===== config.mk =====
export PLATFORM = ihp-sg13g2
export DESIGN_NAME = tc_mma_issuer
export DESIGN_NICKNAME = d
export VERILOG_FILES = /design/src/rtl/tc_mma_pkg.sv /design/src/rtl/tc_tile_buffer.sv /design/src/rtl/tc_mma_issuer.sv
export SDC_FILE = /design/constraint.sdc
export NUM_CORES = 2
export LEC_CHECK = 0
export ABC_AREA = 1
export BUFFER_PORTS_ARGS = -buffer_cell sg13g2_buf_2
export CAP_MARGIN = 15
export CORE_MARGIN = 20
export CORE_UTILIZATION = 40
export DETAILED_ROUTE_END_ITERATION = 7
export HOLD_SLACK_MARGIN = 0.05
export PLACE_DENSITY = 0.61
export SLEW_MARGIN = 20
export SYNTH_ARGS = -nofsm -noshare
export SYNTH_HDL_FRONTEND = slang
export SYNTH_SLANG_ARGS = --single-unit

===== constraint.sdc =====
create_clock -name clk -period 34.5 [get_ports clk]
set_clock_uncertainty 0.1 [all_clocks]
set_input_delay 1.725 -clock clk [delete_from_list [all_inputs] [get_ports clk]]
set_output_delay 1.725 -clock clk [all_outputs]
set_load 0.005 [all_outputs]

===== src/rtl/tc_mma_pkg.sv =====
// Shared definitions for the tensor-core tile issuer: default tile shape,
// controller states and the FP16/FP32 element types.
package tc_mma_pkg;

   localparam int M_DEF = 4;
   localparam int N_DEF = 4;
   localparam int K_DEF = 4;

   typedef enum logic [2:0] {
      IDLE,
      LOAD,
      DRAIN,
      ISSUE,
      WAIT,
      STORE,
      DONE
   } state_t;

   typedef logic [15:0] fp16_t;
   typedef logic [31:0] fp32_t;

endpackage


===== src/rtl/tc_tile_buffer.sv =====
// Staging storage for one tile job: word-indexed load of packed A/B and C words,
// FP16 unpacking onto the matrix buses, and a full-width capture of the D result.
import tc_mma_pkg::*;

module tc_tile_buffer #(
   parameter int M = M_DEF,
   parameter int N = N_DEF,
   parameter int K = K_DEF,
   localparam int NA = M * K / 2,
   localparam int NB = K * N / 2,
   localparam int NC = M * N,
   localparam int NW = NA + NB + NC,
   localparam int IW = $clog2(NW),
   localparam int DW = $clog2(NC)
) (
   input  logic              clk,
   input  logic              rst,
   input  logic              wr_en,
   input  logic [IW-1:0]     wr_idx,
   input  fp32_t             wr_data,
   input  logic              d_capture,
   input  logic [32*NC-1:0]  matrix_d,
   input  logic [DW-1:0]     d_idx,
   output fp32_t             d_word,
   output logic [16*M*K-1:0] matrix_a,
   output logic [16*K*N-1:0] matrix_b,
   output logic [32*NC-1:0]  matrix_c
);

   // Word layout: A words, then B words, then C words, in load order.
   fp32_t words [NW];
   fp32_t d_words [NC];

   always_ff @(posedge clk or posedge rst) begin
      if (rst) begin
         for (int i = 0; i < NW; i++) words[i] <= '0;
         for (int i = 0; i < NC; i++) d_words[i] <= '0;
      end else begin
         if (wr_en) words[wr_idx] <= wr_data;
         if (d_capture) begin
            for (int i = 0; i < NC; i++) d_words[i] <= matrix_d[32*i +: 32];
         end
      end
   end

   assign d_word = d_words[d_idx];

   // Even elements sit in the low half of each word, odd ones in the high half.
   for (genvar gi = 0; gi < M * K; gi++) begin : g_a
      assign matrix_a[16*gi +: 16] = words[gi/2][16*(gi%2) +: 16];
   end

   for (genvar gi = 0; gi < K * N; gi++) begin : g_b
      assign matrix_b[16*gi +: 16] = words[NA + gi/2][16*(gi%2) +: 16];
   end

   for (genvar gi = 0; gi < NC; gi++) begin : g_c
      assign matrix_c[32*gi +: 32] = words[NA + NB + gi];
   end

endmodule


===== src/rtl/tc_mma_issuer.sv =====
// Tile job controller: loads A/B/C from word memory, hands the tile to the
// tensor core, captures D and streams it back to memory.
import tc_mma_pkg::*;

module tc_mma_issuer #(
   parameter int M  = M_DEF,
   parameter int N  = N_DEF,
   parameter int K  = K_DEF,
   parameter int AW = 16
) (
   input  logic              clk,
   input  logic              rst,
   input  logic              cmd_valid,
   output logic              cmd_ready,
   input  logic [AW-1:0]     cmd_a_addr,
   input  logic [AW-1:0]     cmd_b_addr,
   input  logic [AW-1:0]     cmd_c_addr,
   input  logic [AW-1:0]     cmd_d_addr,
   output logic              done,
   output logic              mem_req,
   output logic              mem_we,
   output logic [AW-1:0]     mem_addr,
   output logic [31:0]       mem_wdata,
   input  logic [31:0]       mem_rdata,
   output logic              mma_enable,
   output logic              mma_valid,
   input  logic              mma_ready,
   input  logic              result_valid,
   output logic [16*M*K-1:0] matrix_a,
   output logic [16*K*N-1:0] matrix_b,
   output logic [32*M*N-1:0] matrix_c,
   input  logic [32*M*N-1:0] matrix_d
);

   localparam int NA = M * K / 2;
   localparam int NB = K * N / 2;
   localparam int NC = M * N;
   localparam int NW = NA + NB + NC;
   localparam int IW = $clog2(NW);
   localparam int DW = $clog2(NC);
   localparam int CW = $clog2(NW + 1);

   if ((M * K) % 2 != 0 || (K * N) % 2 != 0) begin : g_odd_tile
      $error("tc_mma_issuer: M*K and K*N must be even for FP16 word packing");
   end

   state_t          state_reg, state_next;
   logic [CW-1:0]   cnt_reg, cnt_next;
   logic [AW-1:0]   a_base_reg, b_base_reg, c_base_reg, d_base_reg;
   logic            pend_reg;
   logic [IW-1:0]   pend_idx_reg;
   logic            d_capture;
   fp32_t           d_word;

   always_ff @(posedge clk or posedge rst) begin
      if (rst) begin
         state_reg    <= IDLE;
         cnt_reg      <= '0;
         a_base_reg   <= '0;
         b_base_reg   <= '0;
         c_base_reg   <= '0;
         d_base_reg   <= '0;
         pend_reg     <= 1'b0;
         pend_idx_reg <= '0;
      end else begin
         state_reg <= state_next;
         cnt_reg   <= cnt_next;
         if (cmd_valid && cmd_ready) begin
            a_base_reg <= cmd_a_addr;
            b_base_reg <= cmd_b_addr;
            c_base_reg <= cmd_c_addr;
            d_base_reg <= cmd_d_addr;
         end
         // Read data returns one cycle later; remember which slot it belongs to.
         pend_reg     <= (state_reg == LOAD);
         pend_idx_reg <= cnt_reg[IW-1:0];
      end
   end

   always_comb begin
      state_next = state_reg;
      cnt_next   = cnt_reg;
      cmd_ready  = 1'b0;
      done       = 1'b0;
      mem_req    = 1'b0;
      mem_we     = 1'b0;
      mem_addr   = '0;
      mem_wdata  = '0;
      mma_enable = 1'b1;
      mma_valid  = 1'b0;
      d_capture  = 1'b0;
      case (state_reg)
         IDLE: begin
            mma_enable = 1'b0;
            cmd_ready  = 1'b1;
            cnt_next   = '0;
            if (cmd_valid) state_next = LOAD;
         end
         LOAD: begin
            mem_req = 1'b1;
            if (cnt_reg < CW'(NA))
               mem_addr = a_base_reg + AW'(cnt_reg);
            else if (cnt_reg < CW'(NA + NB))
               mem_addr = b_base_reg + AW'(cnt_reg - CW'(NA));
            else
               mem_addr = c_base_reg + AW'(cnt_reg - CW'(NA + NB));
            if (cnt_reg == CW'(NW - 1)) begin
               cnt_next   = '0;
               state_next = DRAIN;
            end else begin
               cnt_next = cnt_reg + 1'b1;
            end
         end
         DRAIN: state_next = ISSUE;
         ISSUE: begin
            mma_valid = 1'b1;
            if (mma_ready) state_next = WAIT;
         end
         WAIT: begin
            if (result_valid) begin
               d_capture  = 1'b1;
               state_next = STORE;
            end
         end
         STORE: begin
            mem_req   = 1'b1;
            mem_we    = 1'b1;
            mem_addr  = d_base_reg + AW'(cnt_reg);
            mem_wdata = d_word;
            if (cnt_reg == CW'(NC - 1)) begin
               cnt_next   = '0;
               state_next = DONE;
            end else begin
               cnt_next = cnt_reg + 1'b1;
            end
         end
         DONE: begin
            done       = 1'b1;
            state_next = IDLE;
         end
         default: state_next = IDLE;
      endcase
   end

   tc_tile_buffer #(
      .M(M),
      .N(N),
      .K(K)
   ) u_buf (
      .clk       (clk),
      .rst       (rst),
      .wr_en     (pend_reg),
      .wr_idx    (pend_idx_reg),
      .wr_data   (mem_rdata),
      .d_capture (d_capture),
      .matrix_d  (matrix_d),
      .d_idx     (cnt_reg[DW-1:0]),
      .d_word    (d_word),
      .matrix_a  (matrix_a),
      .matrix_b  (matrix_b),
      .matrix_c  (matrix_c)
   );

endmodule


==> reports/summary.txt <==
RePlAce Congestion - 0.700
dominant cell type by area after synthesis - dfrbpq_1
top sig layer - Metal5
vias in the first global route - 56368
Starting Density - 40.3%
Post-synth top cells - dfrbpq_1, nand2_1, o21ai_1, mux2_1, buf_1
flops & latches, synth - 1615
synthesized cell area - 122000 um2
Placed Cells - 8271
first-pass GRT wire length - 538 mm
Worst-path clk slew - 0.03 ns
Crit. End Element - output pin
post-synthesis cell type count - 33
pins over their slew limit - 0
Achievable Freq - 0.197 GHz
# rows - 145
PD cells - 40.5 nW/um2
count leader, synth - dfrbpq_1
PortBufs - 1690
I/O Pins - 1691
Min Clock Period, post-route - 5.08 ns
drt wl/cell - 46.9 um
Hold Crit Class - reg2reg
Synth Flop Type - dfrbpq_1
worst setup margin - 29.42 ns
drt total wl - 400 mm
DR WL Metal4 - 17.5 mm
# setup viols final - 0
endpoints failing hold - 0
max-fanout violation count - 1
post-route cell area - 152000 um2
Slew HR - 52.6%
post-DP HPWL - 333 mm
CTS Hold Bufs - 0
CTS Buffer Depth - 4
DR vias/cell - 6.65
Mapped Nets - 6778
post-CTS sizing - 0
share of cells above drive strength 1 - 23.1%
peak fanout along the critical path - 8
total power - 0.00617 W
wl on Metal2 - 190 mm
initial antenna violation count - 5
Remaining DRCs - 0
Post-Syn Area per Cell - 19.8 um2
Layout Cells excl Fill - 8537
Worst Tran Pin Value - 1.19 ns
die width - 592 um
placed instance area - 140000 um2
Post-Synthesis Cells - 6165
fin nets - 9138
largest net degree at the start of global routing - 17
Ys Warns - 1
max_cap viols - 0
CTS tree - built
htree depth - 5
die area - 351000 um2
register area share after synthesis - 64.9%
DRT iter0 DRCs - 4320
Metal3 wire len - 192 mm
outcome - finished, violations left
Synth top area share - 64.9%
P_leak - 10600 nW
Req. time, crit path - 32.68 ns
Area contributors post-synth - dfrbpq_1, mux2_1, o21ai_1
CP Class - reg2out
post-CTS setup buffers - 0
DR vias - 56796
synth-to-layout area growth - 24.8%
tap cells - 0
Die H - 592 um
DR pass1 iterations - 5
Root Buffer Master - buf_16
final setup TNS - 0 ns
Startpoint Class - flop
Overall Global Routing Usage - 14.0%
final period utilization - 14.7%
WP data arrival - 3.25 ns
Num CTS Buffers - 252
worst-skew pair later-pin latency - 0.44 ns
unrepaired setup endpoints after global routing - false
maximum vdd drop - 1.21 mV
grt ovf - 0
ANT nets after route - 0
CTS sink cnt - 1615
violated checks - fanout limit
dpl ws - 29.78 ns
Core ar. - 303000 um2
## cells by family after synthesis
group,Yosys count,synth area share [%]
XOR/XNOR,33,0.393
AND/OR/NAND/NOR,2006,13.0
flip-flops,1615,64.9
buffers and inverters,647,3.75
AO/OA/AOI/OAI,1323,9.94
multiplexers,541,8.05
## layout by cell type (no fill, tap or decap), types with 3 or more instances in the layout
cell type / instances
a21oi_1: 188
nor2_1: 72
nor3_1: 16
nand2b_1: 266
buf_2: 1690
buf_16: 264
nand3_1: 364
a22oi_1: 53
buf_1: 949
dfrbpq_1: 1615
nor2_2: 5
nand4_1: 4
nand2_1: 1257
xor2_1: 16
nand3b_1: 3
inv_1: 111
nand2_2: 9
mux2_1: 541
inv_2: 3
o21ai_1: 1077
xnor2_1: 17
## critical path, stage by stage (launching register included)
cell      delay (ns)
dfrbpq_1        0.18
buf_1           0.21
buf_1           0.23
inv_1           0.12
buf_1           0.18
buf_1           0.15
buf_1           0.16
buf_1           0.18
buf_1           0.21
buf_1           0.18
nand2b_1        0.07
nand3_1         0.21
nand3_1         0.08
nand3_1         0.09
a21oi_1         0.37
buf_2           0.19
## worst paths after layout
| check | startpoint | end | slack (ns) | cells after the start |
|---|---|---|---|---|
| max in group asynchronous | rst | u_buf.matrix_a[163] | 30.25 | 13 |
| max | cnt_reg[0] | mem_wdata[3] | 29.42 | 15 |
| max reg2reg | pend_idx_reg[0] | u_buf.matrix_b[95] | 31.38 | 8 |
| min reg2reg | u_buf.matrix_a[3] | u_buf.matrix_a[3] | 0.19 | 2 |
| min | u_buf.matrix_a[3] | u_buf.matrix_a[3] | 0.19 | 2 |
| min in group asynchronous | rst | u_buf.matrix_c[446] | 1.58 | 2 |
## routing by layer
layer,up-vias,GRT usage (%)
Metal5,-,0.0391
Metal4,22,0.701
Metal3,1777,24.4
Metal2,28204,31.6
Metal1,26793,-
## report_power, final
group          total, W  internal, W  switching [W]
sequential      0.00334      0.00309       0.000245
combinational   0.00113     0.000530       0.000597
clock           0.00170      0.00111       0.000576
total           0.00617      0.00474        0.00142
## area by class of cell
type / count / area [um2]
clock buffer: 265 / 12000
fill: 16674 / 150000
inverter: 114 / 626
multi-input combinational: 3903 / 38300
antenna: 1 / 5.44
sequential: 1615 / 79100
timing repair buffer: 2639 / 22200
## metrics by stage
stage | util, % | hold slack, ns
2_1_floorplan | - | 0.0911
3_3_place_gp | 46.4 | 0.177
3_5_place_dp | 46.4 | 0.180
4_1_cts | 50.3 | 0.188
5_1_grt | 50.3 | 0.194
6_report | 50.3 | 0.185
(Power assumes the default switching activity.)
